$ cat src/rtl/seg_7_pkg.sv
// Shared constants for the 7-segment display path: segment bit positions
// and the active-high glyph patterns (a..g = bits 6..0).
package seg_7_pkg;

   localparam int SEG_A = 6;
   localparam int SEG_B = 5;
   localparam int SEG_C = 4;
   localparam int SEG_D = 3;
   localparam int SEG_E = 2;
   localparam int SEG_F = 1;
   localparam int SEG_G = 0;

   localparam logic [6:0] SEG_0 = 7'h7E;
   localparam logic [6:0] SEG_1 = 7'h30;
   localparam logic [6:0] SEG_2 = 7'h6D;
   localparam logic [6:0] SEG_3 = 7'h79;
   localparam logic [6:0] SEG_4 = 7'h33;
   localparam logic [6:0] SEG_5 = 7'h5B;
   localparam logic [6:0] SEG_6 = 7'h5F;
   localparam logic [6:0] SEG_7 = 7'h70;
   localparam logic [6:0] SEG_8 = 7'h7F;
   localparam logic [6:0] SEG_9 = 7'h7B;

   // Hex letters use the usual mixed-case forms so b and d differ from 8 and 0.
   localparam logic [6:0] SEG_HA = 7'h77;
   localparam logic [6:0] SEG_HB = 7'h1F;
   localparam logic [6:0] SEG_HC = 7'h4E;
   localparam logic [6:0] SEG_HD = 7'h3D;
   localparam logic [6:0] SEG_HE = 7'h4F;
   localparam logic [6:0] SEG_HF = 7'h47;

   localparam logic [6:0] SEG_BLANK = 7'h00;

endpackage

$ cat src/rtl/seg_7_decode.sv
// Combinational code-to-glyph lookup. Produces the raw active-high pattern
// and flags codes 10-15 as out of range when hex display is disabled.
module seg_7_decode
   import seg_7_pkg::*;
#(
   parameter bit HEX_EN = 1'b0
) (
   input  logic [3:0] code,
   output logic [6:0] pattern,
   output logic       out_of_range
);

   always_comb begin
      pattern      = SEG_BLANK;
      out_of_range = 1'b0;
      case (code)
         4'd0:  pattern = SEG_0;
         4'd1:  pattern = SEG_1;
         4'd2:  pattern = SEG_2;
         4'd3:  pattern = SEG_3;
         4'd4:  pattern = SEG_4;
         4'd5:  pattern = SEG_5;
         4'd6:  pattern = SEG_6;
         4'd7:  pattern = SEG_7;
         4'd8:  pattern = SEG_8;
         4'd9:  pattern = SEG_9;
         default: begin
            // Codes 10-15: letters in hex mode, otherwise blank and flagged.
            if (HEX_EN) begin
               case (code)
                  4'd10:   pattern = SEG_HA;
                  4'd11:   pattern = SEG_HB;
                  4'd12:   pattern = SEG_HC;
                  4'd13:   pattern = SEG_HD;
                  4'd14:   pattern = SEG_HE;
                  default: pattern = SEG_HF;
               endcase
            end else begin
               out_of_range = 1'b1;
            end
         end
      endcase
   end

endmodule

$ cat src/rtl/seg_7_proc.sv
// Registered BCD/hex to 7-segment digit driver: decodes {A,B,C,D}, applies
// display polarity and registers the result with one cycle of latency.
module seg_7_proc
   import seg_7_pkg::*;
#(
   parameter bit HEX_EN     = 1'b0,
   parameter bit ACTIVE_LOW = 1'b0
) (
   input  logic       clk,
   input  logic       rst,
   input  logic       A,
   input  logic       B,
   input  logic       C,
   input  logic       D,
   output logic [6:0] seg_7,
   output logic       err
);

   logic [3:0] code;
   logic [6:0] pattern;
   logic [6:0] drive;
   logic       out_of_range;

   assign code = {A, B, C, D};

   seg_7_decode #(
      .HEX_EN(HEX_EN)
   ) u_decode (
      .code        (code),
      .pattern     (pattern),
      .out_of_range(out_of_range)
   );

   // Common-anode panels want lit segments low; blank therefore becomes all ones.
   assign drive = ACTIVE_LOW ? ~pattern : pattern;

   always_ff @(posedge clk) begin
      if (rst) begin
         seg_7 <= ACTIVE_LOW ? ~SEG_BLANK : SEG_BLANK;
         err   <= 1'b0;
      end else begin
         seg_7 <= drive;
         err   <= out_of_range;
      end
   end

endmodule

$ cat config.mk
export PLATFORM = asap7
export DESIGN_NAME = seg_7_proc
export DESIGN_NICKNAME = d
export VERILOG_FILES = /design/src/rtl/seg_7_pkg.sv /design/src/rtl/seg_7_decode.sv /design/src/rtl/seg_7_proc.sv
export SDC_FILE = /design/constraint.sdc
export NUM_CORES = 1
export LEC_CHECK = 0
export BUFFER_PORTS_ARGS = -buffer_cell BUFx2_ASAP7_75t_R
export CAP_MARGIN = 20
export CORE_AREA = 2.5 2.5 6.6 6.8
export CORNER = BC
export CTS_CLUSTER_SIZE = 10
export DETAILED_ROUTE_END_ITERATION = 6
export DIE_AREA = 0 0 9.1 9.3
export PLACE_DENSITY = 0.62
export SYNTH_ARGS = -nofsm -noshare
export SYNTH_HDL_FRONTEND = slang
export SYNTH_HIERARCHICAL = 1
export SYNTH_MINIMUM_KEEP_SIZE = 0
export SYNTH_SLANG_ARGS = --single-unit
$ cat constraint.sdc
# times in ps, capacitances in fF
create_clock -name clk -period 110 [get_ports clk]
set_input_delay 11 -clock clk [delete_from_list [all_inputs] [get_ports clk]]
set_output_delay 11 -clock clk [all_outputs]
set_load 1 [all_outputs]
* Word-level counts from Yosys, hierarchy flattened *
Cells that the tools add are included.

word-level totals
  flip-flop bits (word level) = 8
  input port bits = 6
  output and inout bits = 8
  logic and storage cells = 15

operators by class
  equal/unequal tests = 9
  multiplexer cells = 2
  reductions and logical operators = 2

operators with widths
  operator                                              count
  case mux 7 bit (10 select lines)                      1
  equality test 4 x 3 -> 1 bit (second input constant)  4
  OR reduction 10 bit                                   1
  equality test 4 x 2 -> 1 bit (second input constant)  2
  equality test 4 bit (second input constant)           2
  equality test 4 x 1 -> 1 bit (second input constant)  1
  zero test 4 bit                                       1
  2-to-1 mux 1 bit                                      1

* Logic depth before layout (Yosys ltp) *
Gate-level depths: netlist (run 1).

  depth after elaboration = 3
  depth in mapped cells = 5
  mapped depth without buffers = 4

* Cells and area by module *
Netlist (run 1), hierarchy kept.

by module, submodules not included
  module        times used  cells an instance  area an instance (µm²)  seq. area each (µm²)
  seg_7_proc    1           25                 3.470                   2.333
  seg_7_decode  1           26                 2.333                   0.000

* Worst setup path before layout (run 1) *
OpenSTA, ideal clock, no wires.

  kind = input to register
  start point = input port B
  end point = register seg_7[3]
  library setup time = 15.0 ps
  data arrival time = 87.5 ps
  data required time = 95.0 ps
  setup slack = 7.5 ps
  stages = 5
  buffers on the path = 1
  cell sequence = BUFx6f -> OR2x2 -> OR3x1 -> AND3x2 -> AND2x2

between the ends
  word-level cells in the longest chain between the ends = 2
  elaborated cells between the ends (all ways) = 11
  those cells by class = 9 x eq/ne; 1 x mux; 1 x reduce/logical

RTL lines
  item                                         RTL line            source
  from (decl)                                  seg_7_proc.sv:12    input logic B,
  equality test 4 bit (tied with other cells)  seg_7_decode.sv:16  case (code)
  case mux 7 bit (10 select lines) *           seg_7_decode.sv:16
  via drive[3]                                 seg_7_proc.sv:21    logic [6:0] drive;
  to (signal assigned)                         seg_7_proc.sv:39    seg_7 <= ACTIVE_LOW ? ~SEG_BLANK : SEG_BLANK;
  to (signal assigned)                         seg_7_proc.sv:42    seg_7 <= drive;
  to (decl)                                    seg_7_proc.sv:15    output logic [6:0] seg_7,

The timed path passes the listed nets; every way through them passes the cells marked *.
A chain may end at the register's enable or synchronous reset.

* Worst setup path in the final report (run 1) *
  start point = register seg_7[0]
  end point = output port seg_7[0]

No word-level cell between the ends.

==> impl_results.rst, run 1 <==
.. list-table::
   :header-rows: 1

   * - Metric
     - Value
   * - Share of flip-flops with an asynchronous set or reset
     - 0%
   * - Vias post-DR
     - between 400 and 500
   * - Peak fanout along the critical path
     - 1
   * - Flip-flop and latch count after synthesis
     - 8
   * - Horizontal die dimension
     - between 9 and 10 µm
   * - Largest incremental delay on the critical path
     - between 30 and 40 ps
   * - M2 Wirelength
     - 36 µm
   * - Post-cts resize count
     - 0
   * - Total count of max-transition violations in the final report
     - 0
   * - Average wire per cell in the routed design
     - between 0.9 and 1 µm
   * - Initial standard-cell utilization of the core
     - a little over a third
   * - Flip-flop cell with the highest count after synthesis
     - DFFHQNx1_ASAP7_75t_R
   * - Number of nets in the layout
     - 77
   * - Global route overflow
     - 0
   * - Weighted congestion reported at the end of routability-driven placement
     - 0.4680
   * - M2 track demand over resource in global routing
     - 2.643%
   * - Layout area overhead
     - 37.18%
   * - Setup violation total in the final timing report
     - 0
   * - Synthesized area
     - approximately 5.8 µm²
   * - Cells along the critical path
     - INVx1, BUFx2
   * - First-iteration detailed-routing DRC count
     - 6
   * - Dominant cell by count in the synthesized netlist
     - INVx1_ASAP7_75t_R
   * - Worst setup SP type
     - register
   * - Number of warnings printed during yosys synthesis
     - 33
   * - Total negative slack
     - 0 ps
   * - Top cell type's share of synthesized area
     - between 40% and 50%
   * - Unrepaired setup endpoints after global routing
     - no
   * - Fmax
     - roughly 11 GHz
   * - Leak
     - approximately 4.6 nW
   * - Crit path required time
     - 99 ps
   * - Cell taking the most area after synthesis
     - DFFHQNx1_ASAP7_75t_R
   * - Slowest-stage cell, CP
     - DFFHQNx1_ASAP7_75t_R
   * - Cells taking the most area after synthesis
     - DFFHQNx1_ASAP7_75t_R, AND2x2_ASAP7_75t_R, INVx1_ASAP7_75t_R
   * - Total inserted antenna cells
     - 0
   * - Post-synth cell types
     - 17
   * - Global Route Usage Sum
     - roughly 1.5%
   * - Slew at the pin with the worst max-slew slack
     - roughly 25 ps
   * - Wire length of the first global-routing pass
     - about 150 µm
   * - Fraction of the yosys area taken by sequential cells
     - between 40 and 50%
   * - Worst endpoint data arrival time
     - 82 ps
   * - Share of final-layout standard cells stronger than drive strength 1
     - between 50% and 60%
   * - Clock buffers created by TritonCTS
     - 3
   * - M3 routing resource usage after global routing
     - under 10%
   * - Die span in y
     - 9.300 µm
   * - List of most frequent post-synthesis cells
     - INVx1_ASAP7_75t_R, AND2x2_ASAP7_75t_R, DFFHQNx1_ASAP7_75t_R, AO21x1_ASAP7_75t_R
   * - Total Die Area
     - 84.63 µm²
   * - Capture endpoint of the worst hold path
     - seg_7[5]$_SDFF_PP0_
   * - Worst hold stages
     - 3
   * - Rel. slew slack
     - 92.24%
   * - Avg Inst Size Synth
     - 0.1138 µm²
   * - Core area
     - ~16 µm²
   * - Maximum number of pins on one net before global-route repair
     - 10
   * - Final routed wirelength across all metal layers
     - slightly above 90 µm
   * - Sum of M3 wire segment lengths after detailed routing
     - 38 µm
   * - Final Cycle Share
     - a little over four fifths
   * - Root buffer cell
     - BUFx2_ASAP7_75t_R
   * - Net Count, Synth
     - 57
   * - Number of max-cap violations
     - 0
   * - Top-Level Pins
     - 14
   * - Kind of end point of the critical path
     - output port
   * - CTS Hold Buffers Added
     - 0
   * - Ratio of routed vias to standard cells
     - 4.141
   * - Post-DRT Antenna Nets
     - 0
   * - Total power per unit cell area
     - 31310 nW/µm²
   * - Number of input and output port buffers inserted
     - 13
   * - Status
     - finished clean
   * - Via count of the first global-routing pass
     - between 300 and 400
   * - CTS tree
     - done
   * - Worst VDD drop
     - 7.399 mV
   * - Placement Rows
     - 15
   * - Busiest grt layer
     - M2
   * - Hold_sp
     - rst
   * - Half-perimeter wire length of the detailed placement result
     - 88.50 µm
   * - Maximum buffer depth of the clock tree
     - 2
   * - Classification of the worst-slack hold path
     - primary input to register
   * - Clk pin slew, worst setup/hold paths
     - about 11 ps
   * - Final worst hold slack
     - ~5 ps
   * - Classification of the worst setup path
     - register to output port
   * - Total iterations of the first detailed-routing run
     - 2
   * - DR DRC count
     - 0
   * - Post-synthesis cell count
     - 51
   * - Final hold vios
     - 0
   * - Number of sinks handled by clock tree synthesis
     - 8
   * - Total M4 wirelength after detailed routing
     - around 12 µm
   * - M4 track utilization from global routing
     - less than 1%
   * - Number of buffers inserted to repair setup after CTS
     - 0
   * - H-tree lvl count
     - 1
   * - Time the final worst path needs with I/O delays and setup
     - ~93 ps
[metrics by stage]
step | util [%] | total power (W) | instance area [µm²] | setup WS [ps] | instances
detailed placement | 47.20 | 0.0001829 | 7.742 | 1.979 | 96
finish | 48.53 | 0.0002492 | 7.961 | 17.22 | 99
CTS | 48.53 | 0.0002512 | 7.961 | 15.84 | 99
floorplan | - | 0.0001642 | 5.803 | 7.488 | 51
global route | 48.53 | 0.0002574 | 7.961 | 12.49 | 99
global placement | 47.20 | 0.0001826 | 7.742 | 1.749 | 96
[critical path: cells and delay by family (launching register included)]
| kind | cells | cell delay (ps) |
|---|---|---|
| flops | 1 | 35 |
| buf+inv | 2 | 19 |
[kinds of logic (layout without fill, tap and decap cells)]
group / after synthesis / count (layout) / synth area share, %
AO/OA/AOI/OAI: 9 / 9 / 15.83
flip-flops: 8 / 8 / 40.20
AND/OR/NAND/NOR: 18 / 18 / 28.64
buffers and inverters: 16 / 34 / 15.33
[registers in the layout, summed over array words and instances (netlist names)]
register / flops
err: 1
seg_7: 7
[area by class of cell]
| class | count | area, µm² |
|---|---|---|
| multi-input cells | 27 | 2.581 |
| flip-flops and latches | 8 | 2.333 |
| fillers | 90 | 8.442 |
| clock buffers | 3 | 0.2187 |
| well taps | 30 | 0.8748 |
| repair buffers | 17 | 1.298 |
| inverters | 14 | 0.6561 |
[per-layer routing]
| metal | part of all wire, % | up-vias |
|---|---|---|
| M5 | 7.5 | 0 |
| M1 | - | 190 |
| M4 | 13 | 7 |
| M3 | 41 | 20 |
| M6 | 0 | 0 |
| M2 | 39 | 193 |
| M7 | 0 | - |
[worst max-delay path by stage]
stage | from | end | slack (ps) | cells after the start
6_report | seg_7[0]$_SDFF_PP0_ | seg_7[0] | 17 | 2
3_3_place_gp | C | seg_7[6]$_SDFF_PP0_ | 2 | 5
4_1_cts | seg_7[2]$_SDFF_PP0_ | seg_7[2] | 16 | 2
2_1_floorplan | B | seg_7[3]$_SDFF_PP0_ | 7 | 5
5_1_grt | seg_7[5]$_SDFF_PP0_ | seg_7[5] | 12 | 2
3_5_place_dp | C | seg_7[3]$_SDFF_PP0_ | 2 | 5
[layout by cell type, fill, tap and decap left out]
cell                   n
INVx1_ASAP7_75t_R     13
AOI22x1_ASAP7_75t_R    1
NAND2x1_ASAP7_75t_R    1
OA21x2_ASAP7_75t_R     3
NOR2x2_ASAP7_75t_R     1
INVx4_ASAP7_75t_R      1
AO21x1_ASAP7_75t_R     4
OA211x2_ASAP7_75t_R    1
OR3x1_ASAP7_75t_R      3
BUFx3_ASAP7_75t_R      4
BUFx2_ASAP7_75t_R     16
DFFHQNx1_ASAP7_75t_R   8
AND3x2_ASAP7_75t_R     2
NOR2x1_ASAP7_75t_R     1
AND2x2_ASAP7_75t_R     8
OR2x2_ASAP7_75t_R      1
AND3x1_ASAP7_75t_R     1
[where the power goes]
part | internal, W | leakage (nW) | switching [W]
combinational | 0.0000339 | 3.21 | 0.0000258
sequential | 0.000117 | 1.28 | 0.00000188
clock | 0.0000364 | 0.130 | 0.0000338
total | 0.000188 | 4.62 | 0.0000615
Note: power is estimated with default switching activity, not from simulation.
==> inputs of run 2 (changes only) <==
--- a/config.mk
+++ b/config.mk
@@ -5,14 +5,15 @@
 export SDC_FILE = /design/constraint.sdc
 export NUM_CORES = 1
 export LEC_CHECK = 0
+export ABC_AREA = 1
 export BUFFER_PORTS_ARGS = -buffer_cell BUFx2_ASAP7_75t_R
 export CAP_MARGIN = 20
-export CORE_AREA = 2.5 2.5 6.6 6.8
+export CORE_MARGIN = 2.5
+export CORE_UTILIZATION = 47
 export CORNER = BC
 export CTS_CLUSTER_SIZE = 10
 export DETAILED_ROUTE_END_ITERATION = 6
-export DIE_AREA = 0 0 9.1 9.3
-export PLACE_DENSITY = 0.62
+export PLACE_DENSITY = 0.76
 export SYNTH_ARGS = -nofsm -noshare
 export SYNTH_HDL_FRONTEND = slang
 export SYNTH_HIERARCHICAL = 1
==> constraint.sdc (replaced) <==
# times in ps, capacitances in fF
create_clock -name clk -period 85 [get_ports clk]
set_input_delay 8.5 -clock clk [delete_from_list [all_inputs] [get_ports clk]]
set_output_delay 8.5 -clock clk [all_outputs]
set_load 1 [all_outputs]
==> run 2 against run 1 <==
The run now ends with setup timing unresolved. Critical path depth unchanged. Worst hold slack better by 5.1 ps. Global-route usage increased by 0.29 points. Cell area grew 34%.
==> impl_results.rst, run 2 <==
.. list-table::
   :header-rows: 1

   * - Metric
     - Value
   * - Status
     - finished, violations left
   * - Violated checks
     - setup timing
   * - Layout Utilization
     - 67.72% (+19 points)
   * - Rel. slew slack
     - 82.48% (-9.8 points)
   * - CTS Hold Buffers Added
     - 0 (unchanged)
   * - Share of final-layout standard cells stronger than drive strength 1
     - 55.81% (+2.2 points)
   * - Worst setup timing slack at the placement stage
     - -37.46 ps (-39.44 ps)
   * - Total iterations of the first detailed-routing run
     - 2 (unchanged)
   * - Total count of max-transition violations in the final report
     - 0 (unchanged)
   * - Leak
     - 6.301 nW (+36%)
   * - Number of flip-flops in the largest register
     - 7 (unchanged)
   * - Capture endpoint of the worst hold path
     - seg_7[0]$_SDFF_PP0_
   * - Post-DRT Antenna Nets
     - 0 (unchanged)
   * - Number of warnings printed during yosys synthesis
     - 33 (unchanged)
   * - Slew at the pin with the worst max-slew slack
     - 56.06 ps (+31.23 ps)
   * - Clk pin slew, worst setup/hold paths
     - 11 ps (about the same)
   * - Placement Rows
     - 14 (-1)
   * - M2 Wirelength
     - 40 µm (+11%)
   * - Total M4 wirelength after detailed routing
     - 20 µm (+67%)
   * - Half-perimeter wire length of the detailed placement result
     - 104.8 µm (+18%)
   * - Total inserted antenna cells
     - 0 (unchanged)
   * - Clock buffers created by TritonCTS
     - 3 (unchanged)
   * - Weighted congestion reported at the end of routability-driven placement
     - 0.4532 (-3.2%)
   * - Ratio of routed vias to standard cells
     - 3.789 (-8.5%)
   * - Synthesized area
     - 8.383 µm² (+44%)
   * - Initial standard-cell utilization of the core
     - 53.34% (+18 points)
   * - Global Route Usage Sum
     - 1.746% (+0.29 points)
   * - Cell taking the most area after synthesis
     - DFFHQNx1_ASAP7_75t_R
   * - Classification of the worst setup path
     - register to output port
   * - Net Count, Synth
     - 75 (+32%)
   * - Commonest cells after routing, fill and taps aside
     - INVx1_ASAP7_75t_R, BUFx3_ASAP7_75t_R, NOR2x2_ASAP7_75t_R
   * - Number of nets in the layout
     - 94 (+22%)
   * - Number of max-cap violations
     - 0 (unchanged)
   * - Sum of M3 wire segment lengths after detailed routing
     - 43 µm (+13%)
   * - Core area
     - 15.72 µm² (-4.2%)
   * - Setup violation total in the final timing report
     - 8 (+8)
   * - Classification of the worst-slack hold path
     - primary input to register
   * - Horizontal die dimension
     - 9.223 µm (+1.4%)
   * - Fmax
     - around 11 GHz
   * - Post-synth cell types
     - 19 (+2)
   * - Number of sinks handled by clock tree synthesis
     - 8 (unchanged)
   * - First-iteration detailed-routing DRC count
     - 1 (-5)
   * - Flip-flop and latch count after synthesis
     - 8 (unchanged)
   * - Final hold vios
     - 0 (unchanged)
   * - Worst endpoint data arrival time
     - 82 ps (about the same)
   * - Final Cycle Share
     - 106.4%
   * - Dominant cell by count in the synthesized netlist
     - INVx1_ASAP7_75t_R
   * - Maximum number of pins on one net before global-route repair
     - 9 (-1)
   * - Global route overflow
     - 0 (unchanged)
   * - Via count of the first global-routing pass
     - 451 (+22%)
   * - DR DRC count
     - 0 (unchanged)
   * - Wire length of the first global-routing pass
     - 188 µm (+23%)
   * - Avg Inst Size Synth
     - 0.1215 µm² (+6.8%)
   * - Number of buffers inserted to repair setup after CTS
     - 0 (unchanged)
   * - Worst VDD drop
     - 8.461 mV (+14%)
   * - Worst hold stages
     - 2 (-1)
   * - Hold_sp
     - rst
   * - Vias post-DR
     - 432 (+5.4%)
   * - CTS tree
     - done
   * - Final routed wirelength across all metal layers
     - 105 µm (+13%)
   * - Worst setup SP type
     - register
   * - Peak fanout along the critical path
     - 1 (unchanged)
   * - Root buffer cell
     - BUFx2_ASAP7_75t_R
   * - Least setup slack across all paths after layout
     - -5.410 ps (-22.63 ps)
   * - Total Die Area
     - 85.06 µm² (+0.51%)
   * - Die span in y
     - 9.223 µm (-0.83%)
   * - Number of input and output port buffers inserted
     - 13 (unchanged)
   * - Largest Register
     - seg_7
   * - Average wire per cell in the routed design
     - 0.9211 µm (-2.0%)
   * - Registers with the highest flip-flop counts
     - seg_7 (7), err (1)
   * - Unrepaired setup endpoints after global routing
     - yes
   * - Layout area overhead
     - 26.96%
   * - Cells taking the most area after synthesis
     - DFFHQNx1_ASAP7_75t_R, NOR2x2_ASAP7_75t_R, INVx1_ASAP7_75t_R
   * - Kind of end point of the critical path
     - output port
   * - Top cell type's share of synthesized area
     - 27.83% (-12 points)
   * - Share of flip-flops with an asynchronous set or reset
     - 0% (unchanged)
   * - Maximum buffer depth of the clock tree
     - 2 (unchanged)
   * - Most common library cell in the layout ignoring fill and taps
     - INVx1_ASAP7_75t_R
   * - Time the final worst path needs with I/O delays and setup
     - approximately 90 ps
   * - Flip-flop cell with the highest count after synthesis
     - DFFHQNx1_ASAP7_75t_R
   * - Crit path required time
     - 77 ps (-23 ps)
   * - List of most frequent post-synthesis cells
     - INVx1_ASAP7_75t_R, NOR2x2_ASAP7_75t_R, DFFHQNx1_ASAP7_75t_R, NAND2x1_ASAP7_75t_R, NOR2x1_ASAP7_75t_R
   * - Total power per unit cell area
     - 34190 nW/µm² (+9.2%)
   * - H-tree lvl count
     - 1 (unchanged)
   * - Top-Level Pins
     - 14 (unchanged)
   * - Post-synthesis cell count
     - 69 (+35%)
   * - Fraction of the yosys area taken by sequential cells
     - 27.83% (-12 points)
==> run 2: cell count changes in the layout (fill, tap and decap cells not counted), moves of 4 or more <==
cell,previous run,this run
INVx1_ASAP7_75t_R,13,17
AND2x2_ASAP7_75t_R,8,1
BUFx2_ASAP7_75t_R,16,5
INVx2_ASAP7_75t_R,0,6
NOR2x2_ASAP7_75t_R,1,12
BUFx3_ASAP7_75t_R,4,15
==> run 2: cell type report <==
class | instances | area [µm²]
multi-input cells | 33 | 4.505
flip-flops and latches | 8 | 2.333
fillers | 97 | 5.074
well taps | 28 | 0.8165
clock buffers | 3 | 0.2187
repair buffers | 17 | 1.458
inverters | 25 | 1.312
==> run 2: cells by family after synthesis <==
logic type             count (synthesis)  synth area share [%]
buffers and inverters                 28                 21.39
flip-flops                             8                 27.83
AO/OA/AOI/OAI                          4                 5.043
AND/OR/NAND/NOR                       29                 45.74
==> run 2: report_power, final <==
part | total, W | switching [W] | internal [W]
Combinational | 0.000118 | 0.0000675 | 0.0000500
Sequential | 0.000155 | 0.00000248 | 0.000153
Clock | 0.0000911 | 0.0000440 | 0.0000471
Total | 0.000364 | 0.000114 | 0.000250
==> run 2: critical path, stage by stage (launching register included) <==
cell and delay, ps:
DFFHQNx1_ASAP7_75t_R 36, INVx1_ASAP7_75t_R 6, BUFx3_ASAP7_75t_R 13
==> run 2: timing repair <==
item                                    CTS  global route
gates resized for setup                   9             2
endpoints found under the setup margin   11            11
pin swaps                                 0             1
==> run 2: worst max path at each step <==
stage	from	endpoint	slack, ps	cells past startpoint
2_1_floorplan	C	seg_7[3]$_SDFF_PP0_	-15	7
3_3_place_gp	C	seg_7[3]$_SDFF_PP0_	-36	7
3_5_place_dp	C	seg_7[3]$_SDFF_PP0_	-37	7
4_1_cts	seg_7[6]$_SDFF_PP0_	seg_7[6]	-6	2
5_1_grt	seg_7[6]$_SDFF_PP0_	seg_7[6]	-9	2
6_report	seg_7[2]$_SDFF_PP0_	seg_7[2]	-5	2
==> run 2: routing by layer <==
metal	vias up	global-route usage [%]	share of wire [%]
M1	221	-	-
M2	194	3.214	38
M3	14	2.793	41
M4	3	1.877	19
M5	0	0.8535	0.95
M6	0	0	0
M7	-	0	0
==> run 2: metrics by stage <==
step	setup TNS (ps)	cells	instance area, µm²	total power [W]	hold WS [ps]
floorplan	-64.97	69	8.938	0.0002580	17.12
global placement	-226.8	111	10.26	0.0002722	39.34
detailed placement	-235.6	111	10.26	0.0002734	39.72
CTS	-45.51	114	10.61	0.0003667	9.779
global route	-62.65	114	10.64	0.0003763	9.846
finish	-38.20	114	10.64	0.0003639	10.11
==> inputs of run 3 (changes only) <==
--- a/config.mk
+++ b/config.mk
@@ -9,11 +9,12 @@
 export BUFFER_PORTS_ARGS = -buffer_cell BUFx2_ASAP7_75t_R
 export CAP_MARGIN = 20
 export CORE_MARGIN = 2.5
-export CORE_UTILIZATION = 47
+export CORE_UTILIZATION = 52
 export CORNER = BC
 export CTS_CLUSTER_SIZE = 10
 export DETAILED_ROUTE_END_ITERATION = 6
-export PLACE_DENSITY = 0.76
+export PLACE_DENSITY = 0.8
+export SKIP_LAST_GASP = 1
 export SYNTH_ARGS = -nofsm -noshare
 export SYNTH_HDL_FRONTEND = slang
 export SYNTH_HIERARCHICAL = 1
==> constraint.sdc (replaced) <==
# times in ps, capacitances in fF
create_clock -name clk -period 90 [get_ports clk]
set_input_delay 9 -clock clk [delete_from_list [all_inputs] [get_ports clk]]
set_output_delay 9 -clock clk [all_outputs]
set_load 1 [all_outputs]
==> run 3 against run 2 <==
The flow still finishes with violations (setup timing). Worst hold slack gained 0.41 ps. Highest routed layer unchanged. Cell area grew 1.4%. Clock-buffer cell count is the same. Critical path type unchanged. Combinational power shrank 4%. Core utilization grew 4.7 points. Sequential share of layout area shrank 0.30 points. Worst setup slack gained 4.1 ps. First-iteration DRC count shrank 100%. Routed wire length grew 4.8%. Power shrank 4.6%. Flip-flop and latch count is the same. Largest power group unchanged. Critical path depth is the same.
==> impl_results.rst, run 3 (synthesis results as in run 2) <==
.. list-table::
   :header-rows: 1

   * - Metric
     - Value
   * - First-iteration detailed-routing DRC count
     - 0 (-1)
   * - Maximum number of pins on one net before global-route repair
     - 9 (unchanged)
   * - Worst VDD drop
     - 7.925 mV (-6.3%)
   * - Worst setup SP type
     - register
   * - Most common library cell in the layout ignoring fill and taps
     - INVx1_ASAP7_75t_R
   * - Area post-placement
     - 10.44 µm² (+1.7%)
   * - Number of flip-flops in the largest register
     - 7 (unchanged)
   * - Number of max-cap violations
     - 0 (unchanged)
   * - Fillers
     - 85 (-12%)
   * - Leak
     - 6.390 nW (+1.4%)
   * - Crit path required time
     - 81 ps (+5 ps)
   * - Unrepaired setup endpoints after global routing
     - yes
   * - Top-Level Pins
     - 14 (unchanged)
   * - Total power per unit cell area
     - 32200 nW/µm² (-5.8%)
   * - Seq pwr share
     - 42.2% (-0.5 points)
   * - Half-perimeter wire length of the detailed placement result
     - 110.9 µm (+5.8%)
   * - CTS Hold Buffers Added
     - 0 (unchanged)
   * - Sw frac
     - 31.70% (+0.38 points)
   * - Number of nets in the layout
     - 96 (+2.1%)
   * - Global route overflow
     - 0 (unchanged)
   * - Kind of end point of the critical path
     - output port
   * - Core area
     - 14.90 µm² (-5.2%)
   * - Rel. slew slack
     - 82.12% (-0.36 points)
   * - Slew at the pin with the worst max-slew slack
     - 57.21 ps (+1.158 ps)
   * - Sequential cell area
     - 2.333 µm² (unchanged)
   * - Final hold vios
     - 0 (unchanged)
   * - Proportion of power drawn by combinational gates
     - 32.6% (+0.3 points)
   * - Total count of max-transition violations in the final report
     - 0 (unchanged)
   * - Violated checks
     - setup timing
   * - Clock share of power
     - 25.2% (+0.2 points)
   * - Average wire per cell in the routed design
     - 0.9483 µm (+3.0%)
   * - Peak fanout along the critical path
     - 1 (unchanged)
   * - Global Route Usage Sum
     - 2.033% (+0.29 points)
   * - H-tree lvl count
     - 1 (unchanged)
   * - Classification of the worst setup path
     - register to output port
   * - Multi-input logic area
     - 4.505 µm² (unchanged)
   * - DR DRC count
     - 0 (unchanged)
   * - Net switching power of the design
     - 0.0001101 W (-3.4%)
   * - Number of cells in the design after placement
     - 113 (+1.8%)
   * - Total iterations of the first detailed-routing run
     - 1 (-1)
   * - Weighted congestion reported at the end of routability-driven placement
     - 0.4601 (+1.5%)
   * - Worst endpoint data arrival time
     - 82 ps (about the same)
   * - Horizontal die dimension
     - 9.015 µm (-2.3%)
   * - Total inserted antenna cells
     - 0 (unchanged)
   * - Internal cell power
     - 0.0002372 W (-5.1%)
   * - Number of sinks handled by clock tree synthesis
     - 8 (unchanged)
   * - Clk pin slew, worst setup/hold paths
     - 11 ps (about the same)
   * - Die span in y
     - 9.015 µm (-2.3%)
   * - CTS tree
     - done
   * - Ratio of routed vias to standard cells
     - 4.190 (+11%)
   * - Fmax
     - roughly 11 GHz
   * - Layout area overhead
     - 28.70%
   * - Registers with the highest flip-flop counts
     - seg_7 (7), err (1)
   * - Vias post-DR
     - 486 (+13%)
   * - Maximum buffer depth of the clock tree
     - 2 (unchanged)
   * - Post-DRT Antenna Nets
     - 0 (unchanged)
   * - Post-layout instance count excluding filler cells
     - 116 (+1.8%)
   * - Final routed wirelength across all metal layers
     - 110 µm (+4.8%)
   * - Largest Register
     - seg_7
   * - Setup violation total in the final timing report
     - 8 (unchanged)
   * - Clock buffers created by TritonCTS
     - 3 (unchanged)
   * - Wire length of the first global-routing pass
     - 198 µm (+5.3%)
   * - Least setup slack across all paths after layout
     - -1.262 ps (+4.148 ps)
   * - Final Cycle Share
     - 101.4%
   * - Share of final-layout standard cells stronger than drive strength 1
     - 56.82% (+1.0 points)
   * - Root buffer cell
     - BUFx2_ASAP7_75t_R
   * - Classification of the worst-slack hold path
     - primary input to register
   * - Status
     - finished, violations left
   * - Via count of the first global-routing pass
     - 509 (+13%)
   * - Non-Filler Cell Area, Final
     - 10.79 µm² (+1.4%)
   * - Number of input and output port buffers inserted
     - 13 (unchanged)
   * - Commonest cells after routing, fill and taps aside
     - INVx1_ASAP7_75t_R, BUFx3_ASAP7_75t_R, NOR2x2_ASAP7_75t_R
   * - Total Die Area
     - 81.27 µm² (-4.5%)
   * - Placement Rows
     - 14 (unchanged)
   * - Time the final worst path needs with I/O delays and setup
     - a little over 90 ps
   * - Initial standard-cell utilization of the core
     - 56.26% (+2.9 points)
run 3: cell types whose count changed in the layout (fill, tap and decap cells not counted):
| cell | previous run | this run |
|---|---|---|
| BUFx2_ASAP7_75t_R | 5 | 7 |
run 3: final cells by class:
cell class              count  area share, %
flip-flops and latches      8          21.62
well taps                  28          7.568
inverters                  25          12.16
clock buffers               3          2.027
repair buffers             19          14.86
multi-input cells          33          41.76
run 3: final timing paths:
path,from,end,depth (start not counted)
worst max-delay path,seg_7[2]$_SDFF_PP0_,seg_7[2],2
worst min-delay path,rst,seg_7[0]$_SDFF_PP0_,2
run 3: layer usage:
layer	up-vias	GRT usage [%]	wire length [µm]
M4	6	0.8736	10
M5	0	1.871	6
M2	238	3.669	44
M6	0	0	0
M3	18	3.679	48
M7	-	0	0
M1	224	-	-
run 3: critical path, cell delays in order (launching register included):
cell and delay [ps]:
DFFHQNx1_ASAP7_75t_R 36, INVx1_ASAP7_75t_R 6, BUFx3_ASAP7_75t_R 13
run 3: per-stage QoR:
stage	power [W]	utilization (%)	TNS [ps]	setup WS, ps	hold slack (ps)
2_1_floorplan	0.0002417	-	-39.61	-11.02	17.62
3_3_place_gp	0.0002595	70.06	-209.1	-29.73	39.69
3_5_place_dp	0.0002613	70.06	-220.1	-32.11	40.53
4_1_cts	0.0003501	72.31	-12.64	-2.240	10.16
5_1_grt	0.0003598	72.41	-31.36	-4.373	10.03
6_report	0.0003474	72.41	-6.133	-1.262	10.53
run 3: power groups by stage:
| stage | logic [W] | registers, W | clock network, W |
|---|---|---|---|
| floorplan | 0.0000917 | 0.000150 | 0 |
| global placement | 0.000109 | 0.000150 | 0 |
| detailed placement | 0.000111 | 0.000150 | 0 |
| CTS | 0.000115 | 0.000147 | 0.0000889 |
| global route | 0.000119 | 0.000147 | 0.0000940 |
| finish | 0.000113 | 0.000147 | 0.0000876 |
run 3: repair_timing:
item / CTS / global route
setup buffers: 0 / 0
endpoints found under the hold margin: 0 / 0
setup endpoints to repair: 8 / 9
resized for setup: 8 / 1
